## src/rtl/fu_branch_queue.sv

```systemverilog
// In-order branch functional-unit queue: entries wait for late operands via tag wakeup, the head
// resolves the branch and a registered output slot holds the result. FU_BRANCH_PREDICT_EN adds misprediction reporting.
module fu_branch_queue #(
    parameter int XLEN  = 32,
    parameter int DEPTH = 4,
    parameter int TAG_W = 6
) (
    input  logic                    clock,
    input  logic                    reset,
    input  logic                    squash,
    input  logic                    in_valid,
    output logic                    in_ready,
    input  logic [1:0]              in_kind,
    input  logic [2:0]              in_funct3,
    input  logic [XLEN-1:0]         in_pc,
    input  logic [XLEN-1:0]         in_imm,
    input  logic [XLEN-1:0]         in_rs1,
    input  logic [XLEN-1:0]         in_rs2,
    input  logic                    in_ops_valid,
    input  logic [TAG_W-1:0]        in_tag,
`ifdef FU_BRANCH_PREDICT_EN
    input  logic                    in_pred_taken,
    input  logic [XLEN-1:0]         in_pred_target,
`endif
    input  logic                    wake_valid,
    input  logic [TAG_W-1:0]        wake_tag,
    input  logic [XLEN-1:0]         wake_rs1,
    input  logic [XLEN-1:0]         wake_rs2,
    output logic                    out_valid,
    input  logic                    out_ready,
    output logic [TAG_W-1:0]        out_tag,
    output logic                    out_take,
    output logic [XLEN-1:0]         out_target,
    output logic [XLEN-1:0]         out_link,
`ifdef FU_BRANCH_PREDICT_EN
    output logic                    out_mispredict,
`endif
    output logic [$clog2(DEPTH):0]  count
);

    localparam int PTR_W = $clog2(DEPTH);
    localparam int CNT_W = PTR_W + 1;

    typedef struct packed {
        logic             valid;
        logic             ops_valid;
        logic [1:0]       kind;
        logic [2:0]       funct3;
        logic [XLEN-1:0]  pc;
        logic [XLEN-1:0]  imm;
        logic [XLEN-1:0]  rs1;
        logic [XLEN-1:0]  rs2;
        logic [TAG_W-1:0] tag;
`ifdef FU_BRANCH_PREDICT_EN
        logic             pred_taken;
        logic [XLEN-1:0]  pred_target;
`endif
    } entry_t;

    entry_t [DEPTH-1:0] entries;
    entry_t             head_entry;

    logic [PTR_W-1:0] head_reg, tail_reg;
    logic [CNT_W-1:0] count_reg, count_next;

    logic             push, pop;
    logic             push_wake;
    logic             push_ops_valid;
    logic [XLEN-1:0]  push_rs1, push_rs2;

    logic             out_valid_reg;
    logic             out_take_reg;
    logic [XLEN-1:0]  out_target_reg, out_link_reg;
    logic [TAG_W-1:0] out_tag_reg;

    logic             res_take, res_cond;
    logic [XLEN-1:0]  res_target, res_link, jalr_sum;

    assign in_ready   = (count_reg < CNT_W'(DEPTH));
    assign count      = count_reg;
    assign head_entry = entries[head_reg];

    // Squash wins over everything, so it gates both push and pop.
    assign push = !squash && in_valid && in_ready;
    assign pop  = !squash && (count_reg != '0) && head_entry.valid && head_entry.ops_valid
                  && (!out_valid_reg || out_ready);

    // A matching same-cycle broadcast supplies the operands of the incoming entry.
    assign push_wake      = wake_valid && (in_tag == wake_tag);
    assign push_ops_valid = in_ops_valid || push_wake;
    assign push_rs1       = push_wake ? wake_rs1 : in_rs1;
    assign push_rs2       = push_wake ? wake_rs2 : in_rs2;

    for (genvar gi = 0; gi < DEPTH; gi++) begin : g_entry
        entry_t entry_reg;
        logic   wake_hit;

        assign wake_hit = wake_valid && entry_reg.valid && !entry_reg.ops_valid
                          && (entry_reg.tag == wake_tag);

        always_ff @(posedge clock or posedge reset) begin
            if (reset) begin
                entry_reg <= '0;
            end else if (squash) begin
                entry_reg.valid <= 1'b0;
            end else if (push && (tail_reg == PTR_W'(gi))) begin
                entry_reg.valid     <= 1'b1;
                entry_reg.ops_valid <= push_ops_valid;
                entry_reg.kind      <= in_kind;
                entry_reg.funct3    <= in_funct3;
                entry_reg.pc        <= in_pc;
                entry_reg.imm       <= in_imm;
                entry_reg.rs1       <= push_rs1;
                entry_reg.rs2       <= push_rs2;
                entry_reg.tag       <= in_tag;
`ifdef FU_BRANCH_PREDICT_EN
                entry_reg.pred_taken  <= in_pred_taken;
                entry_reg.pred_target <= in_pred_target;
`endif
            end else begin
                if (pop && (head_reg == PTR_W'(gi)))
                    entry_reg.valid <= 1'b0;
                if (wake_hit) begin
                    entry_reg.ops_valid <= 1'b1;
                    entry_reg.rs1       <= wake_rs1;
                    entry_reg.rs2       <= wake_rs2;
                end
            end
        end

        assign entries[gi] = entry_reg;
    end

    always_comb begin
        unique case ({push, pop})
            2'b10:   count_next = count_reg + CNT_W'(1);
            2'b01:   count_next = count_reg - CNT_W'(1);
            default: count_next = count_reg;
        endcase
    end

    always_ff @(posedge clock or posedge reset) begin
        if (reset) begin
            head_reg  <= '0;
            tail_reg  <= '0;
            count_reg <= '0;
        end else if (squash) begin
            head_reg  <= '0;
            tail_reg  <= '0;
            count_reg <= '0;
        end else begin
            if (pop)
                head_reg <= head_reg + PTR_W'(1);
            if (push)
                tail_reg <= tail_reg + PTR_W'(1);
            count_reg <= count_next;
        end
    end

    // Branch resolution of the head entry.
    always_comb begin
        res_cond = 1'b0;
        case (head_entry.funct3)
            3'b000:  res_cond = (head_entry.rs1 == head_entry.rs2);
            3'b001:  res_cond = (head_entry.rs1 != head_entry.rs2);
            3'b100:  res_cond = ($signed(head_entry.rs1) <  $signed(head_entry.rs2));
            3'b101:  res_cond = ($signed(head_entry.rs1) >= $signed(head_entry.rs2));
            3'b110:  res_cond = (head_entry.rs1 <  head_entry.rs2);
            3'b111:  res_cond = (head_entry.rs1 >= head_entry.rs2);
            default: res_cond = 1'b0;
        endcase
    end

    assign jalr_sum = head_entry.rs1 + head_entry.imm;
    assign res_link = head_entry.pc + XLEN'(4);

    always_comb begin
        res_take   = res_cond;
        res_target = head_entry.pc + head_entry.imm;
        case (head_entry.kind)
            2'b01: res_take = 1'b1;
            2'b10: begin
                res_take   = 1'b1;
                res_target = {jalr_sum[XLEN-1:1], 1'b0};
            end
            default: res_take = res_cond;
        endcase
    end

`ifdef FU_BRANCH_PREDICT_EN
    logic out_mispredict_reg;
    logic res_mispredict;

    assign res_mispredict = (res_take != head_entry.pred_taken)
                            || (res_take && (res_target != head_entry.pred_target));

    always_ff @(posedge clock or posedge reset) begin
        if (reset)
            out_mispredict_reg <= 1'b0;
        else if (!squash && pop)
            out_mispredict_reg <= res_mispredict;
    end

    assign out_mispredict = out_mispredict_reg;
`endif

    // Output slot: payload only changes on issue, which requires the slot to be free or draining.
    always_ff @(posedge clock or posedge reset) begin
        if (reset) begin
            out_valid_reg  <= 1'b0;
            out_take_reg   <= 1'b0;
            out_target_reg <= '0;
            out_link_reg   <= '0;
            out_tag_reg    <= '0;
        end else if (squash) begin
            out_valid_reg <= 1'b0;
        end else if (pop) begin
            out_valid_reg  <= 1'b1;
            out_take_reg   <= res_take;
            out_target_reg <= res_target;
            out_link_reg   <= res_link;
            out_tag_reg    <= head_entry.tag;
        end else if (out_ready) begin
            out_valid_reg <= 1'b0;
        end
    end

    assign out_valid  = out_valid_reg;
    assign out_take   = out_take_reg;
    assign out_target = out_target_reg;
    assign out_link   = out_link_reg;
    assign out_tag    = out_tag_reg;

endmodule

```

## config.mk

```make
export PLATFORM = ihp-sg13g2
export DESIGN_NAME = fu_branch_queue
export DESIGN_NICKNAME = d
export VERILOG_FILES = /design/src/rtl/fu_branch_queue.sv
export SDC_FILE = /design/constraint.sdc
export NUM_CORES = 2
export LEC_CHECK = 0
export ABC_AREA = 1
export BUFFER_PORTS_ARGS = -buffer_cell sg13g2_buf_2
export CAP_MARGIN = 20
export CELL_PAD_IN_SITES_DETAIL_PLACEMENT = 1
export CELL_PAD_IN_SITES_GLOBAL_PLACEMENT = 2
export CORE_MARGIN = 20
export CORE_UTILIZATION = 35
export DETAILED_ROUTE_END_ITERATION = 12
export PLACE_DENSITY = 0.82
export SLEW_MARGIN = 10
export SYNTH_ARGS = -nofsm -noshare
export SYNTH_HDL_FRONTEND = slang
export SYNTH_SLANG_ARGS = --single-unit
```

## constraint.sdc

```tcl
create_clock -name clock -period 10.5 [get_ports clock]
set_input_delay 0.525 -clock clock [delete_from_list [all_inputs] [get_ports clock]]
set_output_delay 0.525 -clock clock [all_outputs]
set_load 0.01 [all_outputs]
```

## ihp-sg13g2_excerpts/config.mk

```make
# From ihp-sg13g2/config.mk (excerpt)
# A value set with ?= is a default, which the design's own settings replace.
export DONT_USE_CELLS += \
sg13g2_lgcp_1 \
sg13g2_sighold \
sg13g2_slgcp_1 \
sg13g2_dfrbp_2
export IO_PLACER_V ?= Metal2
export IO_PLACER_H ?= Metal3
export CORE_MARGIN ?= 17.5
export PLACE_DENSITY ?= 0.65
export MIN_ROUTING_LAYER    ?= Metal2
export MAX_ROUTING_LAYER    ?= Metal5
```

## ihp-sg13g2_excerpts/tech.lef

```lef
# From ihp-sg13g2/lef/sg13g2_tech.lef (excerpt)
LAYER Metal2
  TYPE ROUTING ;
  DIRECTION VERTICAL ;
  PITCH 0.48 ;
  WIDTH 0.20 ;
END Metal2
LAYER Metal3
  TYPE ROUTING ;
  DIRECTION HORIZONTAL ;
  PITCH 0.42 ;
  WIDTH 0.20 ;
END Metal3
LAYER Metal4
  TYPE ROUTING ;
  DIRECTION VERTICAL ;
  PITCH 0.48 ;
  WIDTH 0.20 ;
END Metal4
LAYER Metal5
  TYPE ROUTING ;
  DIRECTION HORIZONTAL ;
  PITCH 0.42 ;
  WIDTH 0.20 ;
END Metal5
# From ihp-sg13g2/lef/sg13g2_stdcell.lef (excerpt)
SITE CoreSite
  CLASS CORE ;
  SIZE 0.48 BY 3.78 ;
END CoreSite
```

## ihp-sg13g2_excerpts/setRC.tcl

```tcl
# From ihp-sg13g2/setRC.tcl (excerpt)
# Resistance in kohm and capacitance in pF, per um of wire. Final timing uses extracted values instead.
set_layer_rc -layer Metal2 -resistance 2.53519E-03 -capacitance 1.69121E-04
set_layer_rc -layer Metal3 -resistance 1.54329E-03 -capacitance 1.82832E-04
set_layer_rc -layer Metal4 -resistance 6.31424E-04 -capacitance 1.66454E-04
set_layer_rc -layer Metal5 -resistance 6.84051E-04 -capacitance 8.57431E-05
set_wire_rc -signal -resistance 2.07259E-03 -capacitance 1.73072E-04
set_wire_rc -clock -resistance 2.48603E-03 -capacitance 1.44812E-04
```

## ihp-sg13g2_excerpts/cells.lib

```liberty
/* Excerpt of the cell library that the flow read, with its values unchanged. Cells: for some kinds
   of gate, the type with the most instances after synthesis. It also covers part of the worst setup
   path after layout. Some of that path's arcs have their delay table, in full. Other cells,
   attributes and tables are omitted. */
/* ihp-sg13g2/lib/sg13g2_stdcell_typ_1p20V_25C.lib */
library (sg13g2_stdcell_typ_1p20V_25C) {
  delay_model : table_lookup;
  capacitive_load_unit (1,pf);
  leakage_power_unit : "1pW";
  time_unit : "1ns";
  voltage_unit : "1V";
  nom_temperature : 25;
  nom_voltage : 1.2;
  operating_conditions (sg13g2_stdcell_typ_1p20V_25C) {
    process : 1;
    temperature : 25;
    voltage : 1.2;
  }
  lu_table_template (TIMING_DELAY_7x7ds1) {
    variable_1 : input_net_transition;
    variable_2 : total_output_net_capacitance;
  }
  cell (sg13g2_a21oi_1) {
    area : 9.072;
    cell_leakage_power : 114.477;
    pin (Y) {
      direction : "output";
      function : "!((A1*A2)+B1)";
    }
    pin (A1) {
      direction : "input";
      capacitance : 0.00301392;
    }
    pin (A2) {
      direction : "input";
      capacitance : 0.00304949;
    }
    pin (B1) {
      direction : "input";
      capacitance : 0.00287829;
    }
  }
  cell (sg13g2_dfrbpq_1) {
    area : 48.9888;
    cell_leakage_power : 510.516;
    pin (Q) {
      direction : "output";
      function : "IQ";
    }
    pin (CLK) {
      direction : "input";
      capacitance : 0.00276968;
    }
    pin (D) {
      direction : "input";
      capacitance : 0.00141962;
    }
    pin (RESET_B) {
      direction : "input";
      capacitance : 0.00508666;
    }
    ff (IQ,IQN) {
      clear : "RESET_B'";
      clocked_on : "CLK";
      next_state : "D";
    }
  }
  cell (sg13g2_inv_1) {
    area : 5.4432;
    cell_leakage_power : 63.0032;
    pin (Y) {
      direction : "output";
      function : "!(A)";
    }
    pin (A) {
      direction : "input";
      capacitance : 0.00286745;
    }
  }
  cell (sg13g2_inv_4) {
    area : 10.8864;
    pin (Y) {
      direction : "output";
      function : "!(A)";
      timing () {
        related_pin : "A";
        timing_sense : negative_unate;
        timing_type : combinational;
        cell_fall (TIMING_DELAY_7x7ds1) {
          index_1 ("0.0186, 0.0966, 0.174, 0.3294, 0.6408, 1.263, 2.5074");
          index_2 ("0.001, 0.0936, 0.156, 0.2592, 0.432, 0.72, 1.2");
          values ( \
            "0.0162646, 0.0721143, 0.106943, 0.164463, 0.260761, 0.421334, 0.688736", \
            "0.0319803, 0.117677, 0.155566, 0.214491, 0.310953, 0.471342, 0.73874", \
            "0.0399339, 0.151627, 0.196367, 0.260684, 0.359729, 0.520436, 0.787565", \
            "0.0498548, 0.202455, 0.260076, 0.338028, 0.4494, 0.616963, 0.884761", \
            "0.0632911, 0.277363, 0.355427, 0.458509, 0.59727, 0.791468, 1.07765", \
            "0.0809626, 0.381209, 0.492814, 0.63427, 0.822692, 1.06998, 1.41155", \
            "0.10351, 0.516585, 0.67809, 0.883321, 1.14304, 1.48649, 1.93155" \
          );
        }
      }
    }
    pin (A) {
      direction : "input";
      capacitance : 0.0112211;
    }
  }
  cell (sg13g2_nand2_1) {
    area : 7.2576;
    cell_leakage_power : 81.2456;
    pin (Y) {
      direction : "output";
      function : "!(A*B)";
    }
    pin (A) {
      direction : "input";
      capacitance : 0.00288593;
    }
    pin (B) {
      direction : "input";
      capacitance : 0.00297812;
    }
  }
  cell (sg13g2_nand2_2) {
    area : 10.8864;
    pin (Y) {
      direction : "output";
      function : "!(A*B)";
      timing () {
        related_pin : "B";
        timing_sense : negative_unate;
        timing_type : combinational;
        cell_rise (TIMING_DELAY_7x7ds1) {
          index_1 ("0.0186, 0.0966, 0.174, 0.3294, 0.6408, 1.263, 2.5074");
          index_2 ("0.001, 0.0468, 0.078, 0.1296, 0.216, 0.36, 0.6");
          values ( \
            "0.0246127, 0.0903247, 0.133784, 0.205462, 0.325464, 0.525477, 0.858124", \
            "0.0487727, 0.133504, 0.17829, 0.250165, 0.370137, 0.570481, 0.902809", \
            "0.0611994, 0.168046, 0.21761, 0.292105, 0.412426, 0.612261, 0.945095", \
            "0.0776601, 0.22231, 0.28416, 0.370306, 0.49817, 0.700453, 1.03333", \
            "0.0970966, 0.301209, 0.384331, 0.496352, 0.649772, 0.871069, 1.21215", \
            "0.117837, 0.402762, 0.52099, 0.672913, 0.87744, 1.15228, 1.53852", \
            "0.135257, 0.528177, 0.697817, 0.918504, 1.20165, 1.57283, 2.06489" \
          );
        }
      }
    }
    pin (A) {
      direction : "input";
      capacitance : 0.00559162;
    }
    pin (B) {
      direction : "input";
      capacitance : 0.00571313;
    }
  }
}
```

# Word level (Yosys, flattened, before mapping)
# Index checks and enable logic that the tools add are counted.
[classes]
addsub = 7
multipliers = 0
bitwise = 1
n_eq_ne = 22
n_shift = 0
n_lt_le_gt_ge = 6
n_div = 0
n_reduce_logical = 61
n_mux = 40
[ops]
columns = ["operator", "n"]
rows = [
  ["2-to-1 mux 64 bit", 8],
  ["binary-select mux 141 bit (select 2 bit)", 1],
  ["2-to-1 mux 141 bit", 1],
  ["2-to-1 mux 32 bit", 3],
  ["adder 32 bit", 2],
  ["greater-or-equal comparator 32 bit", 2],
  ["less-than comparator 32 bit", 2],
  ["adder 32 x 3 -> 32 bit (second input constant)", 1],
  ["== test 32 bit", 1],
  ["inequality test 32 bit", 1],
  ["== test 6 bit", 5],
  ["logical AND 1 bit", 27],
  ["nonzero test 3 bit", 7],
  ["AND reduction 2 bit", 9],
  ["2-to-1 mux 1 bit", 16],
  ["2-to-1 mux 2 bit", 8],
  ["== test 2 bit (second input constant)", 6],
  ["== test 3 bit (second input constant)", 4],
  ["nonzero test 2 bit", 6],
  ["== test 2 x 1 -> 1 bit (second input constant)", 4],
  ["logical NOT 1 bit", 6],
  ["one-hot mux 1 bit (6 select lines)", 1],
  ["one-hot mux 3 bit (2 select lines)", 1],
  ["adder 2 x 1 -> 2 bit (second input constant)", 2],
  ["11 further kinds", 13],
]
[totals]
mem_count = 0
ram_bits = 0
latch_bits = 0
romBits = 0
word_cells = 181
register_bits = 643

# Logic depth before layout (Yosys ltp)
[logic_depth]
ltp_word = 9
ltp_mapped = 49
ltp_nobuf = 47

# Least setup slack after synthesis
# Ideal clock, no wire load.
[synth_path]
kind = "flip-flop to flip-flop"
start = "register head_reg[1]"
end = "register out_target_reg[31], in the netlist out_target[31]"
period_less_slack_ns = 3.352
t_arrival_ns = 3.236
required_time_ns = 10.384
path_slack_ns = 7.148
stages_incl_launch_ff = 45
n_path_buf = 6
path_cell_list = "dfrbpq_1 > buf_16 > buf_16 > nor2_2 > buf_8 > buf_16 > buf_16 > a22oi_1 > and2_2 > buf_8 > xnor2_1 > nand3_1 > nand2_2 > nand3_1 > nand2_2 > nand3_1 > nand2_2 > nand3_1 > (+9 left out) > nand3_1 > nand2_2 > nand3_1 > nand2_2 > nand3_1 > nand2_2 > nand3_1 > nand2_2 > nand3_1 > nand2_2 > nand2_2 > nand2_2 > nand2_2 > nand2_2 > nand3_1 > nand2_2 > nand2_2 > nand2_2"
[synth_via]
elab_chain_len = 6
[synth_lines]
columns = ["element", "line_no", "rtl"]
rows = [
  ["start: declaration", "63", "logic [PTR_W-1:0] head_reg, tail_reg;"],
  ["start signal: assignment", "153", "head_reg <= head_reg + PTR_W'(1);"],
  ["binary-select mux 141 bit (select 2 bit) (*)", "81", "assign head_entry = entries[head_reg];"],
  ["2-to-1 mux 141 bit (implied by the code) (*)", "81", ""],
  ["branches (longest 4 deep; another with adder 32 bit)", "n/a", ""],
  ["end signal: assignment", "220", "out_target_reg <= res_target;"],
  ["end: declaration", "73", "logic [XLEN-1:0] out_target_reg, out_link_reg;"],
]
# Every way passes the cells marked *. The select of a mux whose other input is x is not followed.
# A chain may end at the register's enable or synchronous reset.

# Worst setup path after layout
[layout_path]
start = "register head_reg[0]"
end = "register out_target_reg[30], in the netlist out_target[30]"
# The elaborated chain is that of the path after synthesis.

# Cells and area after synthesis, for the excerpt's cell types
[synth_cell_usage]
columns = ["cell", "n", "total_area_um2"]
rows = [
  ["dfrbpq_1", 643, 31499.8],
  ["a21oi_1", 529, 4799.1],
  ["nand2_1", 527, 3824.8],
  ["inv_1", 493, 2683.5],
  ["nand2_2", 70, 762.0],
  ["inv_4", 2, 21.8],
  ["other types (32)", 2152, 21249.4],
  ["all cells", 4416, 64840.3],
]

# Slew, load and delay along the final worst setup path
# With extracted wires. A load is pins plus wire; the timer also models wire resistance, so a delay can differ from the table's value at that load.
[layout_path_start]
kind = "flip-flop to flip-flop"
launch_clk_at_ns = 0.3521
[layout_arcs]
columns = ["cell", "pins", "edges", "wire_delay_in_ns", "input_transition_ns", "fanout", "output_load_pF", "arc_delay_ns", "t_out_ns"]
rows = [
  ["dfrbpq_1", "CLK to Q", "rise to rise", 0.0000, 0.0246, 8, 0.0407, 0.2724, 0.6245],
  ["buf_1", "A to X", "rise to rise", 0.0004, 0.1699, 7, 0.0440, 0.2269, 0.8518],
  ["inv_4", "A to Y", "rise to fall", 0.0006, 0.1847, 5, 0.0256, 0.0709, 0.9233],
  ["nor2_2", "B to Y", "fall to rise", 0.0003, 0.0508, 8, 0.0564, 0.2092, 1.1328],
  ["buf_1", "A to X", "rise to rise", 0.0011, 0.2455, 8, 0.0603, 0.2872, 1.4212],
  ["buf_1", "A to X", "rise to rise", 0.0008, 0.2500, 8, 0.0587, 0.2841, 1.7061],
  ["buf_1", "A to X", "rise to rise", 0.0010, 0.2434, 8, 0.0584, 0.2807, 1.9878],
  ["buf_1", "A to X", "rise to rise", 0.0032, 0.2424, 8, 0.0529, 0.2663, 2.2573],
  ["a22oi_1", "B2 to Y", "rise to fall", 0.0004, 0.2207, 1, 0.0034, 0.0953, 2.3530],
  ["and3_1", "A to X", "fall to fall", 0.0000, 0.0884, 3, 0.0286, 0.1608, 2.5138],
  ["nand2_1", "B to Y", "fall to rise", 0.0011, 0.0959, 3, 0.0109, 0.0877, 2.6026],
  ["nor2b_1", "B_N to Y", "rise to rise", 0.0001, 0.0784, 2, 0.0079, 0.1379, 2.7407],
  ["(+14 left out)", "n/a", "n/a", "n/a", "n/a", "n/a", "n/a", "n/a", "n/a"],
  ["nand3_1", "A to Y", "rise to fall", 0.0000, 0.0412, 2, 0.0104, 0.1098, 4.0545],
  ["nand2_2", "A to Y", "fall to rise", 0.0001, 0.1102, 2, 0.0075, 0.0539, 4.1085],
  ["nand3_1", "A to Y", "rise to fall", 0.0001, 0.0418, 2, 0.0106, 0.1112, 4.2198],
  ["nand2_2", "A to Y", "fall to rise", 0.0001, 0.1160, 2, 0.0077, 0.0554, 4.2753],
  ["nand3_1", "A to Y", "rise to fall", 0.0001, 0.0431, 2, 0.0109, 0.1138, 4.3891],
  ["nand2_2", "A to Y", "fall to rise", 0.0001, 0.1138, 2, 0.0100, 0.0597, 4.4490],
  ["nand2_2", "A to Y", "rise to fall", 0.0001, 0.0464, 1, 0.0065, 0.0482, 4.4973],
  ["nand2b_2", "B to Y", "fall to rise", 0.0001, 0.0376, 1, 0.0034, 0.0286, 4.5259],
  ["nand3_1", "A to Y", "rise to fall", 0.0000, 0.0281, 1, 0.0063, 0.0796, 4.6054],
  ["nand2_2", "B to Y", "fall to rise", 0.0001, 0.0796, 1, 0.0071, 0.0542, 4.6597],
  ["nand2_2", "A to Y", "rise to fall", 0.0000, 0.0387, 1, 0.0048, 0.0420, 4.7018],
  ["nand2_1", "A to Y", "fall to rise", 0.0000, 0.0560, 1, 0.0022, 0.0368, 4.7386],
]
[layout_path_end]
t_arrival_ns = 4.7386
required_time_ns = 10.7374
path_slack_ns = 5.9988

==> results by group <==
Floorplan
  • Chip height: roughly 470 µm
  • FP Rows: roughly 110
  • Boundary pin count: 292
  • Core outline area: around 180,000 µm²
  • Starting density of the core: a little over a third
  • Die area: about 220,000 µm²
  • Tap cell instance count: 0
  • Horizontal die dimension: 470.5 µm

Run status
  • Result of the run: finished, violations left
  • Violations in the final reports: fanout limit

Drt
  • Via count: 32,430
  • Length of the first detailed-routing pass in iterations: 7
  • Avg Vias per Cell: 6.636
  • Total length of routed wires: ~180,000 µm
  • Wire per inst: 37.35 µm
  • DRC violations left: 0
  • Number of design-rule violations left by the first detailed-router iteration: 1,651
  • DRT antenna net count: 0

Logic synthesis
  • Leading post-synthesis cells by instance count: 643 x dfrbpq_1, 529 x a21oi_1, 527 x nand2_1, 493 x inv_1, 486 x nor2_1
  • Fraction of the yosys area taken by sequential cells: between 40% and 50%
  • Mapped Cells: around 4,400
  • Synth Net Count: between 4,000 and 5,000
  • Most common cell in the synthesized netlist: dfrbpq_1
  • Mean instance size in the synthesized netlist: roughly 15 µm²
  • Cell taking the most area after synthesis: dfrbpq_1
  • Number of warnings issued by yosys: 1
  • Register bit count reported by yosys: between 600 and 700
  • Largest cells by area after synthesis: dfrbpq_1 49%, a22oi_1 7.6%, a21oi_1 7.4%
  • Cell area after synthesis: 64,860 µm²
  • Top cell type's share of synthesized area: between 40% and 50%
  • Dominant register cell in the synthesized netlist: dfrbpq_1
  • Distinct cell type count after synthesis: 38

Clocking
  • Clock root buffer master: buf_16
  • Num CTS Buffers: 98
  • Worst-Skew Late Latency: ~0.36 ns
  • H-tree Lvls: 4
  • Number of sinks handled by clock tree synthesis: between 600 and 700
  • Clk pin slew, worst setup/hold paths: 0.03 ns
  • Number of buffers on the longest clock path: 3
  • Hold-fix buffer count after cts: 0
  • CTS tree: done
  • Post_cts resized: 0
  • Setup Buffers After CTS: 0

Place
  • Cells after DPL: roughly 4,800
  • Instance area at placement: ~67,000 µm²
  • Routability Congestion: 0.5093
  • Total of buffers placed on input and output ports: roughly 290
  • HPWL after DPL: about 150,000 µm

Power
  • Largest voltage drop on the vdd net: 0.002973 V
  • Overall power consumption: roughly 11 mW
  • Static leakage: between 6000 and 7000 nW
  • Pwr Density: 148.8 nW/µm²

Final layout
  • Fraction of final layout cells sized beyond drive strength 1: about 11%
  • N_diodes: 0
  • Total number of nets in the final design: between 5,000 and 6,000
  • Design Area, Final: about 72,000 µm²
  • Number of flip-flops in the largest register: approximately 560
  • Layout overhead on the synthesized area: 11.36%
  • Finished Layout Cells: 4,887

Setup path
  • Critical Path AT: 4.74 ns
  • Cell repeated most along the worst path: nand2_2
  • Largest fanout on the critical path: 8
  • Setup CP Type: reg -> reg
  • Req. time, crit path: approximately 11 ns
  • Critical Path Start Type: flip-flop
  • Crit path largest cell delay: 0.29 ns
  • Critical Path Slowest Stage Cell: buf_1
  • Nature of the critical path endpoint: flip-flop

Global route
  • Vias in the first global route: ~34,000
  • Global-route wire length before repair: between 200,000 and 300,000 µm
  • Largest net degree at the start of global routing: 17
  • Initial antenna violation count: 0
  • Overall overflow remaining after global route: 0
  • Total global-route track usage: 10.42%

Timing
  • Max-slew headroom at the worst pin: between 60% and 70%
  • Number of hold-slack violations in the final timing report: 0
  • Max-fanout violation count: 1
  • Maximum clock frequency: 222.2 MHz
  • Unrepaired setup endpoints after global routing: false
  • Final Critical Period: 4.501 ns
  • Total of endpoints with negative setup slack in the final report: 0
  • Number of pins with negative max-slew slack in the final report: 0
  • Post-route clock skew: between 0.01 and 0.015 ns
  • Transition time at the pin with the least slew margin: around 0.82 ns
  • Fin crit share: between 40% and 50%
  • Final hold slack: roughly 0.29 ns
  • Setup total negative slack: 0 ns

Worst hold path
  • Hold WC Path Type: reg -> reg

Job
  • Number of max-capacitance violations reported: 0
==> routing by layer <==
metal   up-vias  wire (µm)  GRT usage, %
Metal1    16160          -             -
Metal2    15620      90940         24.15
Metal3      628      86740         17.96
Metal4       16       4701        0.1143
Metal5        -        144             0
==> layout by cell type, fill, tap and decap left out, drive strengths merged <==
master  instances
xnor2          26
nor4           10
a221oi         54
or2             1
nor2b          63
xor2           28
a21oi         531
buf           896
inv           510
dfrbpq        643
and3           25
nand3         100
and2           49
o21ai         224
a22oi         455
a21o           18
nand2b         20
nor2          514
nand3b         19
mux2           77
nor3           18
nand2         597
nand4           9
==> worst paths after layout <==
| path | cells after the start | from | slack, ns | to |
|---|---|---|---|---|
| worst max-delay path | 37 | head_reg[0] | 6.00 | out_target[30] |
| worst min-delay path | 2 | out_link[5] | 0.29 | out_link[5] |
| worst max register to register | 37 | head_reg[0] | 6.00 | out_target[30] |
| max in group asynchronous | 12 | reset | 7.50 | out_target[12] |
| worst min register to register | 2 | out_link[5] | 0.29 | out_link[5] |
| min in group asynchronous | 2 | reset | 0.44 | entries[298] |
==> worst max-delay path, delay by kind of cell, from the launching register on <==
family                 cells  cell delay [ns]
flip-flops                 1             0.27
buffers and inverters      6             1.42
AND/OR/NAND/NOR           30             2.58
AO/OA/AOI/OAI              1             0.10
==> where the power goes <==
part | total [mW] | internal [mW] | switching (mW)
registers | 5.24 | 4.78 | 0.454
clock network | 2.38 | 1.57 | 0.801
logic | 3.13 | 1.17 | 1.95
==> logic make-up after synthesis <==
kind of cell	share of synthesized area, %
DFF	48.58
buffers and inverters	10.56
xor gates and xnor gates	1.209
muxes	2.155
AOI/OAI and AO/OA	19.75
and+or+nand+nor	17.74
==> stage by stage <==
step                      setup WS, ns  utilization [%]
after floorplan                  4.349                -
after global placement           6.180            36.50
after detailed placement         6.021            36.50
after CTS                        5.994            39.31
after global routing             5.472            39.31
final                            5.999            39.31
==> final cells by class <==
| cell class | instances | area, µm² |
|---|---|---|
| Clock buffer | 114 | 5171 |
| Multi-Input combinational cell | 2838 | 26510 |
| Timing Repair Buffer | 782 | 6203 |
| Fill cell | 13020 | 111500 |
| Sequential cell | 643 | 31500 |
| Inverter | 510 | 2838 |
No activity file was read; power rests on OpenSTA's default activity.
